==> src/rtl/multi_ultrasonic_ranger_if.sv <==
// rtl/multi_ultrasonic_ranger_if.sv - control, echo and result signals of the multi-channel ultrasonic ranger
interface multi_ultrasonic_ranger_if #(
  parameter int N_CH  = 2,
  parameter int CNT_W = 23
);
  localparam int IDX_W = (N_CH > 1) ? $clog2(N_CH) : 1;

  logic                  ctrl;
  logic [N_CH-1:0]       echo;
  logic [N_CH-1:0]       trigger;
  logic [3*N_CH-1:0]     dist_class;
  logic [CNT_W*N_CH-1:0] echo_cycles;
  logic                  valid;
  logic [IDX_W-1:0]      ch_idx;

  modport master (output ctrl, echo, input trigger, dist_class, echo_cycles, valid, ch_idx);
  modport slave  (input ctrl, echo, output trigger, dist_class, echo_cycles, valid, ch_idx);
endinterface

==> src/rtl/multi_ultrasonic_ranger.sv <==
// rtl/multi_ultrasonic_ranger.sv - round-robin ultrasonic ranger with binned, debounced distance classes
module multi_ultrasonic_ranger #(
  parameter int N_CH        = 2,
  parameter int CNT_W       = 23,
  parameter int TRIG_CYC    = 1000,
  parameter int TIMEOUT_CYC = 3000000,
  parameter int GAP_CYC     = 6000000,
  parameter int BIN_CYC     = 58000,
  parameter int CONFIRM     = 2
) (
  input  logic clk,
  input  logic reset,
  multi_ultrasonic_ranger_if.slave bus
);
  localparam int IDX_W = (N_CH > 1) ? $clog2(N_CH) : 1;
  localparam logic [CNT_W-1:0] TRIG_LAST = CNT_W'(TRIG_CYC - 1);
  localparam logic [CNT_W-1:0] TO_LAST   = CNT_W'(TIMEOUT_CYC - 1);
  localparam logic [CNT_W-1:0] GAP_LAST  = CNT_W'(GAP_CYC - 1);
  localparam logic [CNT_W-1:0] BIN_LAST  = CNT_W'(BIN_CYC - 1);
  localparam logic [2:0]       CONF      = 3'(CONFIRM);

  typedef enum logic [2:0] {IDLE, TRIG, WAIT_RISE, MEASURE, GAP} state_t;
  state_t state, state_next;

  logic [N_CH-1:0]  sync1, sync2, sync_prev;
  logic [CNT_W-1:0] timer, cnt, sub;
  logic [2:0]       bin;
  logic [IDX_W-1:0] ch;
  logic             valid_r;
  logic [2:0]       dist_r   [N_CH];
  logic [2:0]       raw_r    [N_CH];
  logic [2:0]       rep_r    [N_CH];
  logic [CNT_W-1:0] cycles_r [N_CH];

  logic             echo_now, rise, fall, meas_end, timer_clr, ch_adv;
  logic [2:0]       end_raw, rep_next;
  logic [CNT_W-1:0] end_cycles;

  assign echo_now = sync2[ch];
  assign rise     = echo_now & ~sync_prev[ch];
  assign fall     = ~echo_now & sync_prev[ch];

  always_ff @(posedge clk) begin
    if (reset) state <= IDLE;
    else       state <= state_next;
  end

  // timer is shared: trigger length, then timeout from trigger fall, then gap
  always_comb begin
    state_next  = state;
    meas_end    = 1'b0;
    end_raw     = 3'd7;
    end_cycles  = '0;
    timer_clr   = 1'b0;
    ch_adv      = 1'b0;
    bus.trigger = '0;
    if (state == TRIG && bus.ctrl) bus.trigger[ch] = 1'b1;
    if (state != IDLE && !bus.ctrl) begin
      state_next = IDLE;
    end else begin
      case (state)
        IDLE: if (bus.ctrl) begin
          state_next = TRIG;
          timer_clr  = 1'b1;
        end
        TRIG: if (timer == TRIG_LAST) begin
          state_next = WAIT_RISE;
          timer_clr  = 1'b1;
        end
        WAIT_RISE: begin
          if (timer == TO_LAST) begin
            meas_end   = 1'b1;
            state_next = GAP;
            timer_clr  = 1'b1;
          end else if (rise) begin
            state_next = MEASURE;
          end
        end
        MEASURE: begin
          if (timer == TO_LAST) begin
            meas_end   = 1'b1;
            state_next = GAP;
            timer_clr  = 1'b1;
          end else if (fall) begin
            meas_end   = 1'b1;
            end_raw    = bin;
            end_cycles = cnt;
            state_next = GAP;
            timer_clr  = 1'b1;
          end
        end
        GAP: if (timer == GAP_LAST) begin
          ch_adv     = 1'b1;
          state_next = TRIG;
          timer_clr  = 1'b1;
        end
        default: state_next = IDLE;
      endcase
    end
  end

  always_comb begin
    rep_next = 3'd1;
    if (end_raw == raw_r[ch]) rep_next = (rep_r[ch] >= CONF) ? CONF : rep_r[ch] + 3'd1;
  end

  always_ff @(posedge clk) begin
    if (reset) begin
      sync1     <= '0;
      sync2     <= '0;
      sync_prev <= '0;
      timer     <= '0;
      cnt       <= '0;
      sub       <= '0;
      bin       <= '0;
      ch        <= '0;
      valid_r   <= 1'b0;
      for (int i = 0; i < N_CH; i++) begin
        dist_r[i]   <= 3'd7;
        raw_r[i]    <= 3'd7;
        rep_r[i]    <= '0;
        cycles_r[i] <= '0;
      end
    end else begin
      sync1     <= bus.echo;
      sync2     <= sync1;
      sync_prev <= sync2;
      valid_r   <= meas_end;
      if (timer_clr)          timer <= '0;
      else if (state != IDLE) timer <= timer + CNT_W'(1);
      // the rise cycle itself is the first counted echo cycle
      if (state == WAIT_RISE && state_next == MEASURE) begin
        cnt <= CNT_W'(1);
        sub <= (BIN_CYC == 1) ? '0 : CNT_W'(1);
        bin <= (BIN_CYC == 1) ? 3'd1 : 3'd0;
      end else if (state == MEASURE && state_next == MEASURE) begin
        cnt <= cnt + CNT_W'(1);
        if (sub == BIN_LAST) begin
          sub <= '0;
          if (bin != 3'd6) bin <= bin + 3'd1;
        end else begin
          sub <= sub + CNT_W'(1);
        end
      end
      if (ch_adv) ch <= (ch == IDX_W'(N_CH - 1)) ? '0 : ch + IDX_W'(1);
      if (meas_end) begin
        cycles_r[ch] <= end_cycles;
        raw_r[ch]    <= end_raw;
        rep_r[ch]    <= rep_next;
        if (rep_next == CONF) dist_r[ch] <= end_raw;
      end
    end
  end

  for (genvar g = 0; g < N_CH; g++) begin : g_out
    assign bus.dist_class[3*g +: 3]          = dist_r[g];
    assign bus.echo_cycles[CNT_W*g +: CNT_W] = cycles_r[g];
  end
  assign bus.valid  = valid_r;
  assign bus.ch_idx = ch;
endmodule

==> src/flat_wrapper.sv <==
// flat-port wrapper written by rule: the top's interface ports become plain ports
module multi_ultrasonic_ranger_flat 
#(
  parameter int N_CH        = 2,
  parameter int CNT_W       = 23,
  parameter int TRIG_CYC    = 1000,
  parameter int TIMEOUT_CYC = 3000000,
  parameter int GAP_CYC     = 6000000,
  parameter int BIN_CYC     = 58000,
  parameter int CONFIRM     = 2
)
  (clk, reset, bus_ctrl, bus_echo, bus_trigger, bus_dist_class, bus_echo_cycles, bus_valid, bus_ch_idx);
  multi_ultrasonic_ranger_if #(.N_CH(N_CH), .CNT_W(CNT_W)) bus_i ();
  input  logic clk;
  input  logic reset;
  input wire logic [$bits(bus_i.ctrl)-1:0] bus_ctrl;
  input wire logic [$bits(bus_i.echo)-1:0] bus_echo;
  output wire logic [$bits(bus_i.trigger)-1:0] bus_trigger;
  output wire logic [$bits(bus_i.dist_class)-1:0] bus_dist_class;
  output wire logic [$bits(bus_i.echo_cycles)-1:0] bus_echo_cycles;
  output wire logic [$bits(bus_i.valid)-1:0] bus_valid;
  output wire logic [$bits(bus_i.ch_idx)-1:0] bus_ch_idx;
  assign bus_i.ctrl = bus_ctrl;
  assign bus_i.echo = bus_echo;
  assign bus_trigger = bus_i.trigger;
  assign bus_dist_class = bus_i.dist_class;
  assign bus_echo_cycles = bus_i.echo_cycles;
  assign bus_valid = bus_i.valid;
  assign bus_ch_idx = bus_i.ch_idx;
  multi_ultrasonic_ranger #(.N_CH(N_CH), .CNT_W(CNT_W), .TRIG_CYC(TRIG_CYC), .TIMEOUT_CYC(TIMEOUT_CYC), .GAP_CYC(GAP_CYC), .BIN_CYC(BIN_CYC), .CONFIRM(CONFIRM)) u_core (.clk(clk), .reset(reset), .bus(bus_i));
endmodule
==> config.mk <==
export PLATFORM = asap7
export DESIGN_NAME = multi_ultrasonic_ranger_flat
export DESIGN_NICKNAME = d
export VERILOG_FILES = /design/src/rtl/multi_ultrasonic_ranger_if.sv /design/src/rtl/multi_ultrasonic_ranger.sv /design/src/flat_wrapper.sv
export SDC_FILE = /design/constraint.sdc
export NUM_CORES = 1
export LEC_CHECK = 0
export ABC_AREA = 0
export BUFFER_PORTS_ARGS = -buffer_cell BUFx2_ASAP7_75t_R
export CAP_MARGIN = 10
export CORE_MARGIN = 1
export CORE_UTILIZATION = 45
export CORNER = BC
export CTS_CLUSTER_SIZE = 10
export DETAILED_ROUTE_END_ITERATION = 10
export PLACE_DENSITY = 0.79
export SYNTH_ARGS = -nofsm -noshare
export SYNTH_HDL_FRONTEND = slang
export SYNTH_SLANG_ARGS = --single-unit
==> constraint.sdc <==
# times in ps, capacitances in fF
create_clock -name clk -period 270 [get_ports clk]
set_input_delay 40.5 -clock clk [delete_from_list [all_inputs] [get_ports clk]]
set_output_delay 40.5 -clock clk [all_outputs]
set_load 0.5 [all_outputs]
==> results of run 1 <==
-- per-layer routing --
metal | share of wire | global-route usage | wire length [um]
M5 | 0.020 | 0.0199 | 35
M2 | 0.41 | 0.173 | 699
M4 | 0.077 | 0.0242 | 133
M3 | 0.49 | 0.151 | 849
M6 | 0 | 0 | 0
M7 | 0 | 0 | 0
-- cells by family (layout without fill, tap and decap cells) --
| logic type | Yosys count | after routing | share of synthesized area |
|---|---|---|---|
| AOI/OAI and AO/OA | 149 | 149 | 0.191 |
| DFF | 146 | 146 | 0.435 |
| and+or+nand+nor | 275 | 275 | 0.263 |
| xor gates and xnor gates | 21 | 21 | 0.0344 |
| buffers and inverters | 131 | 244 | 0.0768 |
-- worst max-delay path: cells and delay by family, from the launching register on --
family,cells,cell delay [ps]
flops,1,38
simple gates,6,167
buf+inv,1,25
compound gates,1,19
-- power breakdown --
group	total [mW]	internal [mW]	switching, mW
combinational	0.0460	0.0157	0.0302
sequential	0.820	0.818	0.00213
clock	0.828	0.447	0.381
-- final cells by class --
type	instances	area, um^2	share of cell area
clock inverters	13	2.43	0.0213
clock buffers	19	3.92	0.0343
well taps	108	3.15	0.0276
multi-input cells	445	47.8	0.419
flip-flops and latches	146	42.6	0.373
repair buffers	128	10.6	0.0929
inverters	84	3.69	0.0323
-- worst max path at each step --
stage | from | to | slack (ps)
floorplan | u_core.timer[0] | u_core.timer[18] | -4
global placement | u_core.cnt[2] | u_core.cnt[19] | 7
detailed placement | u_core.cnt[2] | u_core.cnt[20] | 7
CTS | u_core.timer[4] | u_core.cycles_r[0][16] | 6
global route | u_core.cnt[0] | u_core.cnt[21] | 0.2
finish | u_core.cnt[0] | u_core.cnt[21] | 6
-- through the flow --
| step | instances | setup TNS, ps |
|---|---|---|
| after detailed placement | 905 | 0 |
| after CTS | 940 | 0 |
| after global placement | 905 | 0 |
| after global routing | 943 | 0 |
| final | 943 | 0 |
| after floorplan | 722 | -4.11 |
-- cell usage after synthesis, drive strengths merged (15+ instances only) --
cell    instances  area (um^2)
OR2            18         1.66
OA21           15         1.53
OR4            21         2.14
NAND2          30         2.62
OAI22          47         6.85
AND2           41         3.65
BUF            47         3.83
DFFHQN        146         42.6
OR3            59         5.18
AND3           49         4.34
INV            84         3.69
XOR2           15         2.41
OAI21          38         4.43
NOR2           20         1.75
-- flip-flops by register name, indices dropped and copies added, names as in the netlist, named ones only --
register           count
u_core.state           3
u_core.timer          23
u_core.bin             3
u_core.bus.ch_idx      1
u_core.sync_prev       2
u_core.raw_r           6
u_core.sync1           2
u_core.cnt            23
u_core.sub            23
u_core.bus.valid       1
u_core.cycles_r       46
u_core.sync2           2
u_core.dist_r          6
u_core.rep_r           4
-- timing repair --
item                                   4_1_cts  5_1_grt
setup endpoints to repair                    0       24
endpoints found under the hold margin        2        1
resized for setup                            0        2
hold buffers                                 3        1
setup buffers                                0        2
==> flow_summary_export.csv, run 1 <==
group,metric,value,unit
critical_path,path_cells,"OR3x1 > OR2x2 > OR3x1 > OR5x1 > OR4x1 > BUFx3 > OA21x2 > NOR3x1",
timing,fmax,3.79,GHz
power_and_ir_drop,p_leak,75.1,nW
synthesis,synth_cell_type_count,37,
grt,grt_remaining_overflow,0,
placement,gp_congestion,0.552,
die,dieHeight,16.8,um
placement,dp_hpwl,1.29,mm
clocking,clkTransAtPathRegs,13,ps
placement,io_buffers,60,
timing,fin_crit_sh,0.978,
clocking,cts_tree,"done",
detailed_routing,wl,1.72,mm
clocking,cts_buffers,17,
synthesis,syn_area_per_cell,0.136,um^2
power_and_ir_drop,vdd_drop_max,5.24,mV
grt,grt_start_max_net_pins,24,
outcome,outcome,"finished, final reports clean",
synthesis,ys_async_sr_fraction,0,
critical_path,worstSetupEndpointType,"register",
critical_path,timing.rr.end,"u_core.cnt[21]",
finish,drive_above_1_share,0.337,
die,core,214,um^2
critical_path,crit_slowest_cell,"OR4x1",
critical_path,path_max_fanout,7,
finish,final_core_util,0.533,
hold_path,holdPathEnd,"u_core.state[0]",
grt,gr-usage-all-layers,0.0755,
clocking,clock_latency,63,ps
timing,fin_worst_skew,4.68,ps
die,io_pins,61,
timing,hold_slack,3.87,ps
finish,antenna_cells,0,
timing,rsz0062_at_grt,"no",
hold_path,worst_hold_path.num_cells,3,
die,num_rows,54,
critical_path,arrival,315,ps
synthesis,ys_ff_latch,146,
grt,grt_pass1_vias,6168,
hold_path,hold_path_class,"input pin to register",
detailed_routing,num_vias,6604,
placement,pre_cts_slack,6.55,ps
clocking,htreeDepth,4,
clocking,cts_buffer_depth,2,
timing,relSlewSlack,0.775,
timing,finalSetupViolations,0,
synthesis,syn_inst,722,
detailed_routing,first_pass_iters,4,
detailed_routing,viasPerCell,7.00,
clocking,root_buffer,"BUFx4",
timing,max_slew.worst_pin.slew,72.1,ps
critical_path,cp.required,321,ps
detailed_routing,drt_iter0_drc,207,
synthesis,yosysWarningCount,1,
die,die_area,281,um^2
run,cap_violations,0,
detailed_routing,post_drt_wl_per_cell,1.82,um
critical_path,slowest_delay,43,ps
critical_path,r2r_slack,6,ps
clocking,clkSinkCount,146,
timing,drv_slew,0,
detailed_routing,drc_errors,0,
timing,setup_ws,5.85,ps
timing,hold_viol_final,0,
critical_path,worst_setup_path_start_kind,"register",
critical_path,path_common_cell,"OR3x1",
detailed_routing,antenna_left,0,
synthesis,synth_flop_cell,"DFFHQNx1",
finish,mostFrequentLayoutCells,"DFFHQNx1 (143), INVx1 (83), BUFx2 (64), BUFx3 (58), OR3x1 (57)",
grt,grt_pass1_wl,2.83,mm
die,initial_core_util,0.457,
die,fp.dieW,16.8,um
critical_path,reg2reg_from,"u_core.cnt[0]",
timing,fin_crit,264,ps
power_and_ir_drop,p_per_area,14800,mW/mm^2
synthesis,syn-cell-area,97.9,um^2
power_and_ir_drop,finalPower,1.69,mW
finish,syn_to_final_growth,16.7,%
synthesis,synth_fp_nets,727,
finish,num-fill-cells,1037,
synthesis,yosysSeqAreaShare,0.435,
critical_path,r2r_cells,8,
hold_path,min-delay-start,"bus_ctrl",
finish,final_common_cell,"DFFHQNx1",
placement,dpl_cell_area,107,um^2
finish,final_area,114,um^2
critical_path,worstSetupPathType,"register to register",
finish,nets,827,
Note: power is estimated with default switching activity, not from simulation.
==> inputs of run 2 (changes only) <==
--- a/config.mk
+++ b/config.mk
@@ -14,6 +14,8 @@
 export CTS_CLUSTER_SIZE = 10
 export DETAILED_ROUTE_END_ITERATION = 10
 export PLACE_DENSITY = 0.79
+export RECOVER_POWER = 50
+export REMOVE_ABC_BUFFERS = 1
 export SYNTH_ARGS = -nofsm -noshare
 export SYNTH_HDL_FRONTEND = slang
 export SYNTH_SLANG_ARGS = --single-unit
==> run 2 against run 1 <==
Net effect: wire length fell by 4.5%; first-iteration DRC count fell by 14%; sequential power hardly changed; non-clock buffer count shrank 5; sequential cell count unchanged; combinational power down 0.9%; worst setup slack better by 1.4 ps; core utilization shrank 0.36 points; clock power up 4.3%; critical path depth is 1 higher; fmax grew 0.54%.
==> flow_summary_export.csv, run 2 (same netlist as run 1, synthesis figures left out) <==
group,metric,value,unit
critical_path,arrival,311,ps
critical_path,worstSetupPathType,"register to register",
critical_path,path_max_fanout,13,
power_and_ir_drop,power.switching,0.390,mW
clocking,htreeDepth,4,
hold_path,worst_hold_path.num_cells,3,
timing,fin_crit,263,ps
clocking,cts_buffer_depth,2,
detailed_routing,drt_iter0_drc,178,
die,core,214,um^2
clocking,cts_buffers,17,
placement,io_buffers,60,
critical_path,worstSetupEndpointType,"register",
detailed_routing,drc_errors,0,
finish,final_common_cell,"DFFHQNx1",
clocking,clkTransAtPathRegs,12,ps
die,die_area,281,um^2
finish,num-fill-cells,1000,
grt,grt_remaining_overflow,0,
finish,drive_above_1_share,0.328,
power_and_ir_drop,p_leak,74.2,nW
placement,gp_congestion,0.548,
grt,grt_pass1_vias,5939,
die,fp.dieW,16.8,um
placement,dp_hpwl,1.23,mm
outcome,outcome,"finished, final reports clean",
detailed_routing,viasPerCell,6.94,
power_and_ir_drop,p_sw_frac,0.226,
finish,final_area,113,um^2
grt,grt_pass1_wl,2.71,mm
placement,place_inst,902,
timing,hold_slack,4.22,ps
timing,fmax,3.81,GHz
timing,rsz0062_at_grt,"no",
clocking,postCtsSetupBuffers,0,
finish,antenna_cells,0,
die,io_pins,61,
run,cap_violations,0,
finish,mostFrequentLayoutCells,"DFFHQNx1 (146), INVx1 (84), BUFx2 (71), OR3x1 (58), BUFx3 (48)",
finish,nets,822,
clocking,clkSinkCount,146,
detailed_routing,antenna_left,0,
timing,finalSetupViolations,0,
timing,drv_slew,0,
finish,layout.cells.non_filler,938,
power_and_ir_drop,p_int,1.34,mW
timing,relSlewSlack,0.800,
detailed_routing,wl,1.64,mm
die,num_rows,54,
hold_path,hold_path_class,"input pin to register",
finish,top_register,"u_core.cycles_r",
finish,largest_reg_flops,46,
timing,max_slew.worst_pin.slew,64.1,ps
power_and_ir_drop,finalPower,1.73,mW
clocking,clock_latency,62,ps
critical_path,worst_setup_path_start_kind,"register",
placement,pre_cts_slack,9.64,ps
detailed_routing,num_vias,6506,
timing,setup_ws,7.27,ps
power_and_ir_drop,clockPowerShare,0.500,
power_and_ir_drop,vdd_drop_max,5.80,mV
power_and_ir_drop,comb_power_share,0.026,
power_and_ir_drop,p_seq_frac,0.474,
detailed_routing,first_pass_iters,4,
timing,hold_viol_final,0,
die,dieHeight,16.8,um
grt,gr-usage-all-layers,0.0719,
timing,fin_worst_skew,4.06,ps
critical_path,cp.required,318,ps
critical_path,r2r_cells,9,
die,initial_core_util,0.457,
power_and_ir_drop,p_per_area,15200,mW/mm^2
placement,dpl_cell_area,107,um^2
grt,grt_start_max_net_pins,24,
detailed_routing,post_drt_wl_per_cell,1.75,um
timing,fin_crit_sh,0.973,
clocking,root_buffer,"BUFx4",
finish,syn_to_final_growth,15.9,%
clocking,cts_tree,"done",
-- run 2: cell types whose count changed in the layout (fill, tap and decap cells not counted), moves of 2 or more --
| cell | delta |
|---|---|
| DFFHQNx1 | +3 |
| BUFx2 | +7 |
| INVx6 | -2 |
| DFFHQNx2 | -3 |
| BUFx3 | -10 |
| INVx3 | +2 |
-- run 2: power by group through the flow --
stage                     sequential [mW]  clock, mW  combinational [mW]
final                               0.820      0.864              0.0456
after global routing                0.820      0.896              0.0478
after CTS                           0.821      0.870              0.0458
after detailed placement            0.847          0              0.0450
after global placement              0.847          0              0.0451
after floorplan                     0.847          0              0.0292
-- run 2: area by class of cell --
cell class	count	area, um^2	area share
Clock buffer	21	4.55	0.0401
Clock inverter	11	1.68	0.0148
Inverter	84	3.67	0.0324
Multi-Input combinational cell	445	47.8	0.421
Sequential cell	146	42.6	0.375
Tap cell	108	3.15	0.0278
Timing Repair Buffer	123	10.0	0.0884
-- run 2: worst paths after layout --
path / startpoint / endpoint / slack, ps
setup / recovery: u_core.timer[3] / u_core.cycles_r[0][1] / 7
setup reg to reg: u_core.timer[3] / u_core.cycles_r[0][1] / 7
hold / removal: reset / u_core.state[1] / 4
hold reg to reg: u_core.sync1[1] / u_core.sync2[1] / 31
-- run 2: stage by stage --
step | util | setup TNS [ps]
finish | 0.530 | 0
global route | 0.530 | 0
CTS | 0.530 | 0
detailed placement | 0.500 | 0
global placement | 0.500 | 0
floorplan | - | -2382
-- run 2: timing repair --
action | in CTS | in global routing
hold buffers | 2 | 2
endpoints found under the hold margin | 2 | 2
setup endpoints to repair | 0 | 1
resized for setup | 0 | 1
-- run 2: critical path, cell delays in order, from the launching register on --
cell	delay [ps]
DFFHQNx1	46
OR3x1	30
OR2x2	21
OR4x1	28
BUFx2	27
NAND2x1	15
AND4x1	25
NAND2x1	12
BUFx6f	21
OAI22x1	14
-- run 2: routing by layer --
metal  wire length [um]  track usage  up-vias
M1                    -            -     2694
M2                  688        0.170     3466
M3                  806        0.143      312
M4                  119       0.0225       34
M5                   26       0.0151        0
M6                    0            0        0
M7                    0            0        -
==> inputs of run 3 (changes only) <==
--- a/config.mk
+++ b/config.mk
@@ -14,8 +14,9 @@
 export CTS_CLUSTER_SIZE = 10
 export DETAILED_ROUTE_END_ITERATION = 10
 export PLACE_DENSITY = 0.79
-export RECOVER_POWER = 50
+export RECOVER_POWER = 25
 export REMOVE_ABC_BUFFERS = 1
+export SLEW_MARGIN = 0
 export SYNTH_ARGS = -nofsm -noshare
 export SYNTH_HDL_FRONTEND = slang
 export SYNTH_SLANG_ARGS = --single-unit
==> run 3 against run 2 <==
Net effect: final area hardly changed; worst setup slack better by 0.45 ps; register-to-register slack hardly changed; clock power hardly changed; wire length is 0.18% lower; first-iteration DRC count is 5.6% higher; cell count stayed put; sequential cell count stayed put; clock-buffer cell count stayed put; critical path type unchanged; critical endpoint is now u_core.cycles_r[1][2]; largest cell class unchanged; highest routed layer unchanged.
==> flow_summary_export.csv, run 3 (same netlist as run 1, synthesis figures left out) <==
group,metric,value,unit
power_and_ir_drop,clockPowerShare,0.499,
placement,gp_congestion,0.548,
timing,setup_ws,7.71,ps
power_and_ir_drop,vdd_drop_max,5.80,mV
critical_path,r2r_cells,8,
grt,grt_pass1_vias,5939,
outcome,outcome,"finished, final reports clean",
die,fp.dieW,16.8,um
grt,gr-usage-all-layers,0.0719,
finish,antenna_cells,0,
detailed_routing,viasPerCell,6.92,
hold_path,worst_hold_path.num_cells,3,
timing,finalSetupViolations,0,
clocking,clkTransAtPathRegs,13,ps
critical_path,arrival,311,ps
critical_path,crit_slowest_cell,"DFFHQNx1",
die,core,214,um^2
timing,max_slew.worst_pin.slew,64.1,ps
critical_path,worstSetupEndpointType,"register",
power_and_ir_drop,p_leak,74.4,nW
power_and_ir_drop,power.switching,0.390,mW
finish,mostFrequentLayoutCells,"DFFHQNx1 (146), INVx1 (83), BUFx2 (67), OR3x1 (58), BUFx3 (52)",
finish,drive_above_1_share,0.329,
timing,fin_tns_setup,0,ps
clocking,cts_tree,"done",
power_and_ir_drop,p_per_area,15200,mW/mm^2
timing,fmax,3.81,GHz
timing,fin_worst_skew,4.79,ps
finish,syn_to_final_growth,16.0,%
finish,final_common_cell,"DFFHQNx1",
die,initial_core_util,0.457,
timing,fin_crit_sh,0.971,
detailed_routing,wl,1.64,mm
critical_path,path_max_fanout,23,
clocking,clkSinkCount,146,
power_and_ir_drop,p_sw_frac,0.225,
timing,rsz0062_at_grt,"no",
power_and_ir_drop,comb_power_share,0.026,
die,num_rows,54,
critical_path,cp_top_family,"simple AND/OR/NAND/NOR gates",
clocking,root_buffer,"BUFx4",
detailed_routing,antenna_left,0,
grt,grt_remaining_overflow,0,
placement,io_buffers,60,
placement,pre_cts_slack,9.64,ps
detailed_routing,drt_iter0_drc,188,
finish,top_register,"u_core.cycles_r",
die,die_area,281,um^2
timing,hold_viol_final,0,
critical_path,critPathBufInv,1,
detailed_routing,first_pass_iters,4,
clocking,htreeDepth,4,
timing,relSlewSlack,0.800,
die,dieHeight,16.8,um
timing,fin_crit,262,ps
placement,dpl_cell_area,107,um^2
clocking,clock_latency,63,ps
critical_path,crit_cells,8,
placement,dp_hpwl,1.23,mm
die,io_pins,61,
critical_path,worstSetupPathType,"register to register",
detailed_routing,post_drt_wl_per_cell,1.75,um
timing,drv_slew,0,
run,cap_violations,0,
finish,final_area,114,um^2
clocking,cts_buffer_depth,2,
finish,largest_reg_flops,46,
critical_path,cp.required,319,ps
critical_path,worst_setup_path_start_kind,"register",
hold_path,hold_path_class,"input pin to register",
grt,grt_start_max_net_pins,24,
grt,grt_pass1_wl,2.71,mm
finish,nets,822,
power_and_ir_drop,p_int,1.34,mW
critical_path,path_cells,"AND4x1 > AND2x2 > AND4x1 > OA211x2 > AND2x2 > NAND2x1 > BUFx6f > OAI22x1",
clocking,cts_buffers,17,
detailed_routing,drc_errors,0,
detailed_routing,num_vias,6489,
critical_path,slowest_delay,43,ps
power_and_ir_drop,p_seq_frac,0.474,
-- run 3: cell count changes in the layout (fill, tap and decap cells not counted) --
| cell | delta |
|---|---|
| INVx2 | +1 |
| INVx1 | -1 |
| BUFx2 | -4 |
| BUFx3 | +4 |
-- run 3: power by group through the flow --
| stage | registers (mW) | clock network [mW] | logic [mW] |
|---|---|---|---|
| after floorplan | 0.847 | 0 | 0.0292 |
| after global routing | 0.820 | 0.896 | 0.0480 |
| after global placement | 0.847 | 0 | 0.0451 |
| after detailed placement | 0.847 | 0 | 0.0450 |
| final | 0.820 | 0.864 | 0.0458 |
| after CTS | 0.821 | 0.870 | 0.0458 |
-- run 3: final cells by class --
| class | instances | area (um^2) |
|---|---|---|
| clock buffers | 21 | 4.55 |
| clock inverters | 11 | 1.68 |
| fillers | 1002 | 101 |
| inverters | 84 | 3.69 |
| multi-input cells | 445 | 47.8 |
| flip-flops and latches | 146 | 42.6 |
| well taps | 108 | 3.15 |
| repair buffers | 123 | 10.1 |
-- run 3: worst reg2reg max path, delay by kind of cell (launching register included) --
| kind | cells | stage delay, ps |
|---|---|---|
| and+or+nand+nor | 5 | 123 |
| AOI/OAI and AO/OA | 2 | 62 |
| DFF | 1 | 43 |
| buffers and inverters | 1 | 21 |
-- run 3: repair_timing --
| action | 4_1_cts | 5_1_grt |
|---|---|---|
| hold buffers | 2 | 2 |
| setup buffers | 0 | 0 |
| setup endpoints to repair | 0 | 1 |
| gates resized for setup | 0 | 1 |
| hold endpoints to repair | 2 | 2 |
-- run 3: metal layers --
metal	GRT usage	routed length, um
M2	0.170	683
M3	0.143	806
M4	0.0225	123
M5	0.0151	25
M6	0	0
M7	0	0
-- run 3: path summary, 6_finish.rpt --
path / from / endpoint / slack [ps]
min: reset / u_core.state[1] / 4
max reg2reg: u_core.timer[22] / u_core.cycles_r[1][2] / 8
min reg2reg: u_core.sync1[1] / u_core.sync2[1] / 31
max: u_core.timer[22] / u_core.cycles_r[1][2] / 8
-- run 3: through the flow --
step	power (mW)	hold slack, ps	utilization	std cells
6_report	1.73	4.40	0.530	938
4_1_cts	1.74	0.538	0.530	936
2_1_floorplan	0.876	32.4	-	675
3_5_place_dp	0.892	33.1	0.500	902
3_3_place_gp	0.892	33.0	0.500	902
5_1_grt	1.76	1.53	0.530	938
